`src/rtl/jzjpcc_sram_portb_arbiter.sv`:
```
// Port B arbiter for the core's dual-port SRAM: requester 0 (data memory) vs requester 1 (loader).
// Optional anti-starvation for requester 1 when JZJPCC_SRAM_ARB_ANTISTARVE_EN is defined.
module jzjpcc_sram_portb_arbiter #(
   parameter int unsigned RAM_A_WIDTH  = 12,
   parameter int unsigned LOCK_MAX     = 8,
   parameter int unsigned STARVE_LIMIT = 4
) (
   input  logic                   clock,
   input  logic                   nReset,
   input  logic                   req0,
   output logic                   ready0,
   input  logic [RAM_A_WIDTH-1:0] addr0,
   input  logic                   we0,
   input  logic [3:0]             mask0,
   input  logic [31:0]            wdata0,
   output logic                   rvalid0,
   output logic [31:0]            rdata0,
   input  logic                   req1,
   output logic                   ready1,
   input  logic [RAM_A_WIDTH-1:0] addr1,
   input  logic                   we1,
   input  logic [3:0]             mask1,
   input  logic [31:0]            wdata1,
   output logic                   rvalid1,
   output logic [31:0]            rdata1,
   input  logic                   lock1,
   output logic [RAM_A_WIDTH-1:0] sramAddressB,
   output logic                   sramWriteEnableB,
   output logic [3:0]             sramByteWriteMaskB,
   output logic [31:0]            sramWriteB,
   input  logic [31:0]            sramReadB
);

   localparam int unsigned CntW = $clog2(LOCK_MAX + 1);
   localparam logic [CntW-1:0] LockMaxC = CntW'(LOCK_MAX);
   localparam bit LockEn = (LOCK_MAX > 1);

   typedef enum logic [0:0] {StArb, StLock1} state_e;

   state_e                 state_q, state_d;
   logic [CntW-1:0]        lock_cnt_q, lock_cnt_d, lock_cnt_inc;
   logic [RAM_A_WIDTH-1:0] addr_q;
   logic                   rvalid0_q, rvalid1_q;
   logic                   grant0_c, grant1_c, grant0, grant1;
   logic                   force1;

`ifdef JZJPCC_SRAM_ARB_ANTISTARVE_EN
   localparam int unsigned StW = $clog2(STARVE_LIMIT + 1);
   localparam logic [StW-1:0] StarveMaxC = StW'(STARVE_LIMIT);

   logic [StW-1:0] starve_q, starve_d;

   assign force1 = (state_q == StArb) && req1 && (starve_q == StarveMaxC);

   // Counts only ARB cycles where requester 1 waits; any transfer or idle cycle clears it.
   always_comb begin
      starve_d = '0;
      if ((state_q == StArb) && req1 && !grant1_c) begin
         starve_d = (starve_q == StarveMaxC) ? starve_q : starve_q + StW'(1);
      end
   end

   always_ff @(posedge clock or negedge nReset) begin
      if (!nReset) begin
         starve_q <= '0;
      end else begin
         starve_q <= starve_d;
      end
   end
`else
   assign force1 = 1'b0;
`endif

   assign lock_cnt_inc = lock_cnt_q + CntW'(1);

   always_comb begin
      state_d    = state_q;
      lock_cnt_d = lock_cnt_q;
      grant0_c   = 1'b0;
      grant1_c   = 1'b0;
      unique case (state_q)
         StArb: begin
            if (force1) begin
               grant1_c = req1;
            end else begin
               grant0_c = req0;
               grant1_c = req1 && !req0;
            end
            if (LockEn && grant1_c && lock1) begin
               state_d    = StLock1;
               lock_cnt_d = CntW'(1);
            end
         end
         StLock1: begin
            grant1_c = req1;
            if (!req1) begin
               state_d    = StArb;
               lock_cnt_d = '0;
            end else if (!lock1 || (lock_cnt_inc == LockMaxC)) begin
               state_d    = StArb;
               lock_cnt_d = '0;
            end else begin
               lock_cnt_d = lock_cnt_inc;
            end
         end
         default: begin
            state_d    = StArb;
            lock_cnt_d = '0;
         end
      endcase
   end

   // Grants are forced low while reset is held so no beat or write leaks out.
   assign grant0 = grant0_c && nReset;
   assign grant1 = grant1_c && nReset;
   assign ready0 = grant0;
   assign ready1 = grant1;

   assign sramAddressB       = grant0 ? addr0 : (grant1 ? addr1 : addr_q);
   assign sramWriteEnableB   = (grant0 && we0) || (grant1 && we1);
   assign sramByteWriteMaskB = grant1 ? mask1 : mask0;
   assign sramWriteB         = grant1 ? wdata1 : wdata0;

   assign rvalid0 = rvalid0_q;
   assign rvalid1 = rvalid1_q;
   assign rdata0  = sramReadB;
   assign rdata1  = sramReadB;

   always_ff @(posedge clock or negedge nReset) begin
      if (!nReset) begin
         state_q    <= StArb;
         lock_cnt_q <= '0;
         addr_q     <= '0;
         rvalid0_q  <= 1'b0;
         rvalid1_q  <= 1'b0;
      end else begin
         state_q    <= state_d;
         lock_cnt_q <= lock_cnt_d;
         addr_q     <= sramAddressB;
         rvalid0_q  <= grant0 && !we0;
         rvalid1_q  <= grant1 && !we1;
      end
   end

endmodule

```
`config.mk`:
```
export PLATFORM = asap7
export DESIGN_NAME = jzjpcc_sram_portb_arbiter
export DESIGN_NICKNAME = d
export VERILOG_FILES = /design/src/rtl/jzjpcc_sram_portb_arbiter.sv
export SDC_FILE = /design/constraint.sdc
export NUM_CORES = 1
export LEC_CHECK = 0
export BUFFER_PORTS_ARGS = -buffer_cell BUFx2_ASAP7_75t_R
export CAP_MARGIN = 5
export CORE_ASPECT_RATIO = 1.2
export CORE_MARGIN = 1
export CORE_UTILIZATION = 39
export CORNER = WC
export CTS_CLUSTER_SIZE = 28
export DETAILED_ROUTE_END_ITERATION = 12
export PLACE_DENSITY = 0.87
export SYNTH_ARGS = -nofsm -noshare
export SYNTH_HDL_FRONTEND = slang
export SYNTH_SLANG_ARGS = --single-unit
export TNS_END_PERCENT = 30
```
`constraint.sdc`:
```
# times in ps, capacitances in fF
create_clock -name clock -period 881 [get_ports clock]
set_input_delay 44.05 -clock clock [delete_from_list [all_inputs] [get_ports clock]]
set_output_delay 44.05 -clock clock [all_outputs]
set_load 5 [all_outputs]
```
`asap7_excerpts/config.mk`:
```
# Excerpt of asap7/config.mk
# The design's config.mk overrides what is set with ?=.
export DONT_USE_CELLS          = *x1p*_ASAP7* *xp*_ASAP7*
export DONT_USE_CELLS          += SDF* ICG*
export PLACE_DENSITY ?= 0.60
export MIN_ROUTING_LAYER       ?= M2
export MIN_CLK_ROUTING_LAYER   ?= M4
export MAX_ROUTING_LAYER       ?= M7
```
`asap7_excerpts/tech.lef`:
```
# Excerpt of asap7/lef/asap7_tech_1x_201209.lef
LAYER M1
  TYPE ROUTING ;
  DIRECTION VERTICAL ;
  PITCH 0.036 ;
  WIDTH 0.018 ;
END M1
LAYER M2
  TYPE ROUTING ;
  DIRECTION HORIZONTAL ;
  WIDTH 0.018 ;
  PITCH 0.045 0.036 ;
END M2
LAYER M3
  TYPE ROUTING ;
  DIRECTION VERTICAL ;
  PITCH 0.036 ;
  WIDTH 0.018 ;
END M3
LAYER M4
  TYPE ROUTING ;
  DIRECTION HORIZONTAL ;
  PITCH 0.048 ;
  WIDTH 0.024 ;
END M4
LAYER M5
  TYPE ROUTING ;
  DIRECTION VERTICAL ;
  PITCH 0.048 ;
  WIDTH 0.024 ;
END M5
LAYER M6
  TYPE ROUTING ;
  DIRECTION HORIZONTAL ;
  PITCH 0.064 ;
  WIDTH 0.032 ;
END M6
LAYER M7
  TYPE ROUTING ;
  DIRECTION VERTICAL ;
  PITCH 0.064 ;
  WIDTH 0.032 ;
  TYPE ROUTING ;
  DIRECTION VERTICAL ;
END M7
# Excerpt of asap7/lef/asap7sc7p5t_28_R_1x_220121a.lef
SITE asap7sc7p5t
  CLASS CORE ;
  SIZE 0.054 BY 0.270 ;
END asap7sc7p5t
```
`asap7_excerpts/setRC.tcl`:
```
# Excerpt of asap7/setRC.tcl
# kohm/um and fF/um, for estimates until the routed wires are extracted.
set_layer_rc -layer M2 -resistance 4.62311E-02 -capacitance 1.84542E-01
set_layer_rc -layer M3 -resistance 3.63251E-02 -capacitance 1.53955E-01
set_layer_rc -layer M4 -resistance 2.03083E-02 -capacitance 1.89434E-01
set_layer_rc -layer M5 -resistance 1.93005E-02 -capacitance 1.71593E-01
set_layer_rc -layer M6 -resistance 1.18619E-02 -capacitance 1.76146E-01
set_layer_rc -layer M7 -resistance 1.25311E-02 -capacitance 1.47030E-01
set_wire_rc -signal -resistance 3.23151E-02 -capacitance 1.73323E-01
set_wire_rc -clock -resistance 5.13971E-02 -capacitance 1.44549E-01
```
`asap7_excerpts/cells.lib`:
```
/* An excerpt, not the whole library; the values are those that the flow read. Cells: for some kinds
   of gate, the type with the most total area after synthesis. Some cells of the worst setup path
   after layout are included. Some of that path's arcs have their delay table, with only the index
   points near the path's slews and loads. Units and nominal conditions, the same in each file, are
   given once. Everything else is left out. */
/* asap7/lib/NLDM/asap7sc7p5t_AO_RVT_SS_nldm_211120.lib.gz */
library (asap7sc7p5t_AO_RVT_SS_nldm_211120) {
  delay_model : table_lookup;
  capacitive_load_unit (1,ff);
  leakage_power_unit : "1pW";
  time_unit : "1ps";
  voltage_unit : "1V";
  nom_temperature : 100;
  nom_voltage : 0.63;
  operating_conditions (PVT_0P63V_100C) {
    process : 1;
    temperature : 100;
    voltage : 0.63;
  }
  lu_table_template (delay_template_7x7_x1) {
    variable_1 : input_net_transition;
    variable_2 : total_output_net_capacitance;
  }
  cell (AO21x1_ASAP7_75t_R) {
    area : 0.08748;
    leakage_power () {
      value : 1595.57;
    }
    pin (Y) {
      direction : output;
      function : "(A1 * A2) + (B)";
      max_capacitance : 46.08;
      timing () {
        related_pin : "A2";
        timing_sense : positive_unate;
        timing_type : combinational;
        cell_rise (delay_template_7x7_x1) {
          index_1 ("20, 40, 80, 160");
          index_2 ("0.72, 1.44");
          values ( \
            "29.2245, 34.4322", \
            "34.8006, 40.0565", \
            "42.3147, 47.6701", \
            "53.1456, 58.6693" \
          );
        }
      }
    }
    pin (A1) {
      direction : input;
      capacitance : 0.514506;
      rise_capacitance : 0.514506;
      fall_capacitance : 0.50706;
    }
    pin (A2) {
      direction : input;
      capacitance : 0.528252;
      rise_capacitance : 0.528014;
      fall_capacitance : 0.528252;
    }
    pin (B) {
      direction : input;
      capacitance : 0.529141;
      rise_capacitance : 0.525341;
      fall_capacitance : 0.529141;
    }
  }
}
/* asap7/lib/NLDM/asap7sc7p5t_INVBUF_RVT_SS_nldm_220122.lib.gz */
library (asap7sc7p5t_INVBUF_RVT_SS_nldm_211120) {
  lu_table_template (delay_template_7x7_x1) {
    variable_1 : input_net_transition;
    variable_2 : total_output_net_capacitance;
  }
  cell (BUFx2_ASAP7_75t_R) {
    area : 0.0729;
    leakage_power () {
      value : 1885.9;
    }
    pin (Y) {
      direction : output;
      function : "A";
      max_capacitance : 92.16;
      timing () {
        related_pin : "A";
        timing_sense : positive_unate;
        timing_type : combinational;
        cell_rise (delay_template_7x7_x1) {
          index_1 ("10, 20, 40, 80, 160, 320");
          index_2 ("2.88, 5.76, 11.52");
          values ( \
            "31.6256, 41.1868, 59.9505", \
            "35.1704, 44.8399, 63.53", \
            "41.9959, 51.6744, 70.2806", \
            "52.3365, 62.1418, 80.8792", \
            "66.7068, 76.5867, 95.437", \
            "86.3696, 96.8407, 115.442" \
          );
        }
        cell_fall (delay_template_7x7_x1) {
          index_1 ("5, 10, 20");
          index_2 ("1.44, 2.88, 5.76, 11.52, 23.04, 46.08, 92.16");
          values ( \
            "27.6902, 32.3373, 40.2369, 54.6986, 82.7959, 138.678, 250.223", \
            "29.3422, 33.9744, 41.8852, 56.3616, 84.4575, 140.361, 251.908", \
            "32.9584, 37.607, 45.5072, 60.0092, 88.1342, 144.035, 255.588" \
          );
        }
      }
    }
    pin (A) {
      direction : input;
      capacitance : 0.5065;
      rise_capacitance : 0.5065;
      fall_capacitance : 0.506375;
    }
  }
}
/* asap7/lib/NLDM/asap7sc7p5t_SEQ_RVT_SS_nldm_220123.lib */
library (asap7sc7p5t_SEQ_RVT_SS_nldm_220123) {
  cell (DFFASRHQNx1_ASAP7_75t_R) {
    area : 0.37908;
    leakage_power () {
      value : 4004.39;
    }
    pin (QN) {
      direction : output;
      function : "IQN";
      max_capacitance : 46.08;
    }
    pin (CLK) {
      direction : input;
      capacitance : 0.433982;
      rise_capacitance : 0.433982;
      fall_capacitance : 0.433396;
    }
    pin (D) {
      direction : input;
      capacitance : 0.527811;
      rise_capacitance : 0.527811;
      fall_capacitance : 0.521693;
    }
    pin (RESETN) {
      direction : input;
      capacitance : 0.704025;
      rise_capacitance : 0.704025;
      fall_capacitance : 0.701066;
    }
    pin (SETN) {
      direction : input;
      capacitance : 1.02641;
      rise_capacitance : 1.02641;
      fall_capacitance : 1.0259;
    }
    ff (IQN,IQNN) {
      clear : "!SETN";
      clocked_on : "CLK";
      next_state : "!D";
      preset : "!RESETN";
    }
  }
}
/* asap7/lib/NLDM/asap7sc7p5t_SIMPLE_RVT_SS_nldm_211120.lib.gz */
library (asap7sc7p5t_SIMPLE_RVT_SS_nldm_211120) {
  lu_table_template (delay_template_7x7_x1) {
    variable_1 : input_net_transition;
    variable_2 : total_output_net_capacitance;
  }
  cell (AND2x2_ASAP7_75t_R) {
    area : 0.08748;
    pin (Y) {
      direction : output;
      function : "(A * B)";
      max_capacitance : 92.16;
      timing () {
        related_pin : "A";
        timing_sense : positive_unate;
        timing_type : combinational;
        cell_fall (delay_template_7x7_x1) {
          index_1 ("40, 80, 160");
          index_2 ("23.04, 46.08, 92.16");
          values ( \
            "97.8873, 153.835, 265.47", \
            "110.448, 166.352, 277.993", \
            "128.063, 183.918, 295.538" \
          );
        }
      }
    }
    pin (A) {
      direction : input;
      capacitance : 0.447496;
      rise_capacitance : 0.447496;
      fall_capacitance : 0.437154;
    }
    pin (B) {
      direction : input;
      capacitance : 0.490388;
      rise_capacitance : 0.489888;
      fall_capacitance : 0.490388;
    }
  }
  cell (AND3x1_ASAP7_75t_R) {
    area : 0.08748;
    leakage_power () {
      value : 1507.8;
    }
    pin (Y) {
      direction : output;
      function : "(A * B * C)";
      max_capacitance : 46.08;
    }
    pin (A) {
      direction : input;
      capacitance : 0.548668;
      rise_capacitance : 0.547046;
      fall_capacitance : 0.548668;
    }
    pin (B) {
      direction : input;
      capacitance : 0.511133;
      rise_capacitance : 0.511133;
      fall_capacitance : 0.501984;
    }
    pin (C) {
      direction : input;
      capacitance : 0.510343;
      rise_capacitance : 0.510343;
      fall_capacitance : 0.499426;
    }
  }
  cell (NAND2x1_ASAP7_75t_R) {
    area : 0.08748;
    pin (Y) {
      direction : output;
      function : "(!A) + (!B)";
      max_capacitance : 46.08;
      timing () {
        related_pin : "A";
        timing_sense : negative_unate;
        timing_type : combinational;
        cell_rise (delay_template_7x7_x1) {
          index_1 ("40, 80, 160, 320");
          index_2 ("11.52, 23.04, 46.08");
          values ( \
            "97.3364, 171.251, 318.23", \
            "112.783, 186.234, 333.076", \
            "143.096, 216.843, 363.528", \
            "195.538, 278.349, 425.004" \
          );
        }
      }
    }
    pin (A) {
      direction : input;
      capacitance : 0.924899;
      rise_capacitance : 0.924899;
      fall_capacitance : 0.89242;
    }
    pin (B) {
      direction : input;
      capacitance : 0.924444;
      rise_capacitance : 0.924352;
      fall_capacitance : 0.924444;
    }
  }
  cell (OR3x1_ASAP7_75t_R) {
    area : 0.08748;
    leakage_power () {
      value : 1201.74;
    }
    pin (Y) {
      direction : output;
      function : "(A) + (B) + (C)";
      max_capacitance : 46.08;
    }
    pin (A) {
      direction : input;
      capacitance : 0.549179;
      rise_capacitance : 0.549179;
      fall_capacitance : 0.548439;
    }
    pin (B) {
      direction : input;
      capacitance : 0.510903;
      rise_capacitance : 0.504309;
      fall_capacitance : 0.510903;
    }
    pin (C) {
      direction : input;
      capacitance : 0.511424;
      rise_capacitance : 0.50249;
      fall_capacitance : 0.511424;
    }
  }
}
```
# After elaboration in Yosys (flattened, before gate mapping)

Index checks and enable logic that the tools add are counted.

$add $sub $neg: 1
Equal/unequal tests: 2
Mux-type cells: 15
Bitwise logic cells: 1
Reduce and logical (&&, ||, !) cells: 14

Operators with widths:

| operator                                     | number |
|---|---|
| two-way mux 32 bit                           | 1 |
| two-way mux 12 bit                           | 2 |
| two-way mux 4 bit                            | 4 |
| logical AND 1 bit                            | 8 |
| one-hot mux 4 bit (2 select lines)           | 1 |
| two-way mux 1 bit                            | 5 |
| adder 4 x 1 -> 4 bit, second input constant  | 1 |
| == test 4 bit, second input constant         | 1 |
| zero test 1 bit                              | 4 |
| one-hot mux 1 bit (2 select lines)           | 2 |
| logical OR 1 bit                             | 2 |
| inequality test 2 bit, second input constant | 1 |
| NOT 1 bit                                    | 1 |

Bits in registers: 19
Input port bits: 135
Output and inout port bits: 117
Logic and storage cells: 38

# Logic depth before layout (Yosys ltp)

Depth in word-level cells: 7
Gate-level depth with buffers: 7
Depth with buffers taken out: 3

# Worst setup path before layout

Ideal clock, no wire load.

Path kind: reg2out
Start: reg state_q
End: out sramWriteB[23]
Arrival time: 320.5 ps
Data required time: 837.0 ps
Setup slack: 516.4 ps
Stages on the path, launching flop included: 7
Path through: DFFASRHQNx1 -> BUFx6f -> NAND2x1 -> BUFx6f -> BUFx3 -> AND3x1 -> AO21x1

Cells in the longest elaborated chain, start to end: 4

RTL lines:

| what                                   | RTL line | RTL |
|---|---|---|
| from (decl)                            | 40       | `state_e state_q, state_d;` |
| from (signal assigned)                 | 131      | `state_q <= StArb;` |
| from (signal assigned)                 | 137      | `state_q <= state_d;` |
| NOT 1 bit                              | -        |  |
| one-hot mux 1 bit (2 select lines) (*) | 81       | `unique case (state_q)` |
| logical AND 1 bit (*)                  | 115      | `assign grant1 = grant1_c && nReset;` |
| two-way mux 32 bit (*)                 | 122      | `assign sramWriteB = grant1 ? wdata1 : wdata0;` |
| to (decl)                              | 30       | `output logic [31:0] sramWriteB,` |

Every way passes the cells marked *; elsewhere a longest branch is shown, timed or not.

# Worst setup path in the final report

Start: in nReset
End: out sramWriteB[7]

Cells in the longest elaborated chain, start to end: 2

RTL lines:

| what               | RTL line | RTL |
|---|---|---|
| from (decl)        | 9        | `input logic nReset,` |
| logical AND 1 bit  | 115      |  |
| two-way mux 32 bit | 122      |  |

Every way passes these cells.

# The excerpt's cells in the synthesized netlist

Instances and area:

| library cell     | number | area (um^2) |
|---|---|---|
| DFFASRHQNx1      | 19     | 7.203 |
| BUFx2            | 77     | 5.613 |
| AND3x1           | 37     | 3.237 |
| AO21x1           | 36     | 3.149 |
| OR3x1            | 14     | 1.225 |
| NAND2x1          | 4      | 0.350 |
| AND2x2           | 2      | 0.175 |
| other types (18) | 66     | 7.203 |
| total            | 255    | 28.154 |

# Cell delays on the worst setup path of the routed design

With extracted wires. A load is pins plus wire; the timer also models wire resistance, so a delay can differ from the table's value at that load.

Path kind: in2out
Input arrival: 44.0 ps

Arc by arc:

| library cell | pins    | edges        | wire delay to the input (ps) | input slew (ps) | output load (fF) | cell delay (ps) |
|---|---|---|---|---|---|---|
| BUFx2        | A to Y  | fall to fall | 0.0                          | 0.2             | 0.68             | 23.6 |
| BUFx2        | A to Y  | fall to fall | 0.1                          | 11.1            | 24.76            | 86.0 |
| AND2x2       | A to Y  | fall to fall | 3.6                          | 141.2           | 23.44            | 122.6 |
| NAND2x1      | A to Y  | fall to rise | 2.7                          | 134.6           | 15.56            | 157.2 |
| BUFx2        | A to Y  | rise to rise | 1.7                          | 253.3           | 9.20             | 98.9 |
| AO21x1       | A2 to Y | rise to rise | 1.6                          | 77.5            | 0.70             | 41.7 |
| BUFx2        | A to Y  | rise to rise | 0.1                          | 18.6            | 5.37             | 42.6 |

Arrival time: 627.2 ps
Data required time: 837.0 ps
Setup slack: 209.7 ps

==> flow_summary_export.csv <==
group,metric,value,unit
global_routing,grt_pass1_wl,1130,µm
synth,synth.area.top_cells,"DFFASRHQNx1 (26%), BUFx2 (20%), AND3x1 (11%)",
placement,place_inst,402,
worst_setup_path,start_kind,"input port",
floorplanning,initial_core_util,39.7,%
timing,fmax,1.49,GHz
synth,syn_avg_cell_area,0.110,µm²
clock_network,cts_tree,"done",
timing,rsz0062_at_grt,"no",
worst_setup_path,cp.arrival,627,ps
final_layout,antenna_cells,0,
worst_setup_path,reg2reg_to,"state_q",
routing,finalWirelength,731,µm
final_layout,fillCellCount,406,
worst_setup_path,cp_common_cell,"BUFx2",
routing,drt_pre_antenna_iters,3,
synth,synth_top_area_cell,"DFFASRHQNx1",
clock_network,cts_sinks,19,
power_and_ir_drop,power.net_switching,28.2,µW
timing,tns,0,ps
worst_setup_path,crit_start,"nReset",
floorplanning,core-area,70.9,µm²
clock_network,cts_root_buffer,"BUFx2",
floorplanning,dieWidth,9.76,µm
global_routing,grt_max_degree,40,
routing,wl_m4,119,µm
timing,finalHoldViolations,0,
synth,netlist.area_leader.share,25.6,%
power_and_ir_drop,p_int,41.2,µW
power_and_ir_drop,power_frac_seq,29.5,%
power_and_ir_drop,clkPwrFrac,18.0,%
placement,place_congestion,0.551,
clock_network,hold_buffers,4,
synth,synth_area,28.2,µm²
worst_hold_path,hp-class,"input port to register",
timing,slew_headroom,20.8,%
worst_setup_path,worstPathMaxFanout,38,
synth,synthArstFlopShare,100,%
clock_network,clk_pin_slew,55,ps
global_routing,first_global_vias,2386,
synth,syn_inst,255,
placement,port_buffers,155,
synth,yosysWarnings,1,
timing,min_period,671,ps
final_layout,area_growth,26.2,%
synth,synth-main-ff-cell,"DFFASRHQNx1",
worst_setup_path,endpoint_kind,"output pin",
global_routing,overflow,0,
timing,skew,8.97,ps
routing,ant_nets,0,
routing,wl_per_cell,1.77,µm
timing,slew_violations,0,
worst_setup_path,crit_required,837,ps
clock_network,cts_resized,0,
final_layout,final_nets,482,
routing,first_iter_violations,55,
floorplanning,rows,34,
synth,synth_common_cells,"BUFx2 (77), AND3x1 (37), AO21x1 (36), DFFASRHQNx1 (19), OR3x1 (14)",
final_layout,layout-drive-gt1-share,51.4,%
final_layout,multi_input_area,12.7,µm²
synth,yosysSeqAreaShare,25.6,%
synth,ys_types,25,
power_and_ir_drop,power_leakage,0.358,µW
worst_setup_path,rr_startpoint,"state_q",
final_layout,instances_no_fill,414,
placement,dp_hpwl,613,µm
global_routing,grt_util_all_layers,7.94,%
routing,drc,0,
clock_network,cts_buffers,3,
timing,worstMarginPinSlew,254,ps
worst_setup_path,crit_end,"sramWriteB[7]",
power_and_ir_drop,pwr_density_cell,1960,mW/mm²
floorplanning,die-height,11.3,µm
synth,yosysMostFrequentCell,"BUFx2",
clock_network,cts_setup_buffers,0,
run_status,outcome,"finished, final reports clean",
floorplanning,dieArea,110,µm²
flow_run,maxCapViolCount,0,
final_layout,final-seq-area,7.20,µm²
floorplanning,pin_count,252,
worst_setup_path,cpPeakStageDelay,157,ps
power_and_ir_drop,ir_drop,0.505,mV
timing,finalSetupViolCount,0,
worst_setup_path,rrSetupSlack,455,ps
routing,wl_m2,253,µm
clock_network,h-tree-depth,1,
synth,ys_ff_latch,19,
timing,period_share,76.2,%
clock_network,clk_path_buf_depth,2,
routing,vias_per_cell,6.07,
power_and_ir_drop,totalPowerFinal,69.8,µW
worst_setup_path,ff2ff_path_depth,4,
clock_network,insertion_delay,69,ps
routing,vias,2514,
power_and_ir_drop,swShare,40.4,%
worst_setup_path,crit_slowest_cell,"NAND2x1",
worst_setup_path,path_cells,"BUFx2 > BUFx2 > AND2x2 > NAND2x1 > BUFx2 > AO21x1 > BUFx2",
routing,wl_m3,283,µm
worst_setup_path,worstSetupPathType,"input port to output pin",
power_and_ir_drop,p_comb_share,52.5,%
## kinds of logic (layout without fill, tap and decap cells)
group	Yosys count	after routing	share of synthesized area [%]
other	1	19	0.155
buffers and inverters	103	176	29.1
DFF	19	19	25.6
AOI/OAI and AO/OA	67	67	23.9
xor gates and xnor gates	1	1	0.570
and+or+nand+nor	64	64	20.7
## stage by stage
step | area [µm²] | setup slack (ps) | hold slack (ps) | util, %
6_report | 35.5 | 210 | 3.90 | 50.1
5_1_grt | 35.5 | 171 | 0.0898 | 50.1
4_1_cts | 35.2 | 208 | 2.19 | 49.7
3_5_place_dp | 34.5 | 234 | 65.7 | 48.7
3_3_place_gp | 34.5 | 251 | 66.2 | 48.7
2_1_floorplan | 28.9 | 516 | 15.8 | -
## cell usage in the layout (no fill, tap or decap)
cell	count
DFFASRHQNx1	19
AND4x1	2
OR3x1	14
AND2x2	2
INVx1	6
OR4x2	1
AND2x4	1
AOI21x1	13
TIEHIx1	19
OAI21x1	3
OR5x2	1
AO21x1	36
BUFx10	1
NOR2x1	1
XNOR2x2	1
BUFx2	169
NAND2x1	4
AO21x2	1
OA21x2	1
NOR3x1	1
AND3x1	37
AO32x1	13
## power by group through the flow
stage / Clock (µW) / Sequential, µW / Combinational [µW]
after detailed placement: 0 / 21.1 / 36.2
final: 12.6 / 20.6 / 36.6
after CTS: 12.8 / 20.6 / 36.5
after global routing: 13.3 / 20.7 / 38.2
after floorplan: 0 / 20.7 / 37.2
after global placement: 0 / 21.0 / 36.0
## critical path: cells and delay by family
kind / cells / cell delay (ps)
AOI/OAI and AO/OA: 1 / 42
buffers and inverters: 4 / 251
and+or+nand+nor: 2 / 280
## sequential cells by signal, summed over array words and instances (netlist names)
signal,flops
lock_cnt_q,4
rvalid1,1
rvalid0,1
state_q,1
addr_q,12
## routing by layer
layer	track usage [%]	vias up	part of all wire, %
M2	16.7	1181	35
M3	12.9	205	39
M5	5.02	27	9.8
M4	4.74	124	16
M7	0	-	0
M6	0.514	0	0.41
M1	-	977	-
## how the worst min path moves through the flow
stage / start / endpoint / slack, ps / cells past startpoint
3_5_place_dp: we1 / rvalid1 / 66 / 2
3_3_place_gp: we1 / rvalid1 / 66 / 2
5_1_grt: addr0[3] / addr_q[3] / 0.09 / 2
2_1_floorplan: nReset / addr_q[0] / 16 / 0
6_report: addr0[11] / addr_q[11] / 4 / 2
4_1_cts: we0 / rvalid0 / 2 / 3
## final cells by class
cell class	instances	area share [%]
Tap cell	68	5.58
Multi-Input combinational cell	132	35.8
Inverter	6	0.739
Tie cell	19	2.34
Clock buffer	4	1.19
Timing Repair Buffer	166	34.1
Sequential cell	19	20.3
Note: power is estimated with default switching activity, not from simulation.
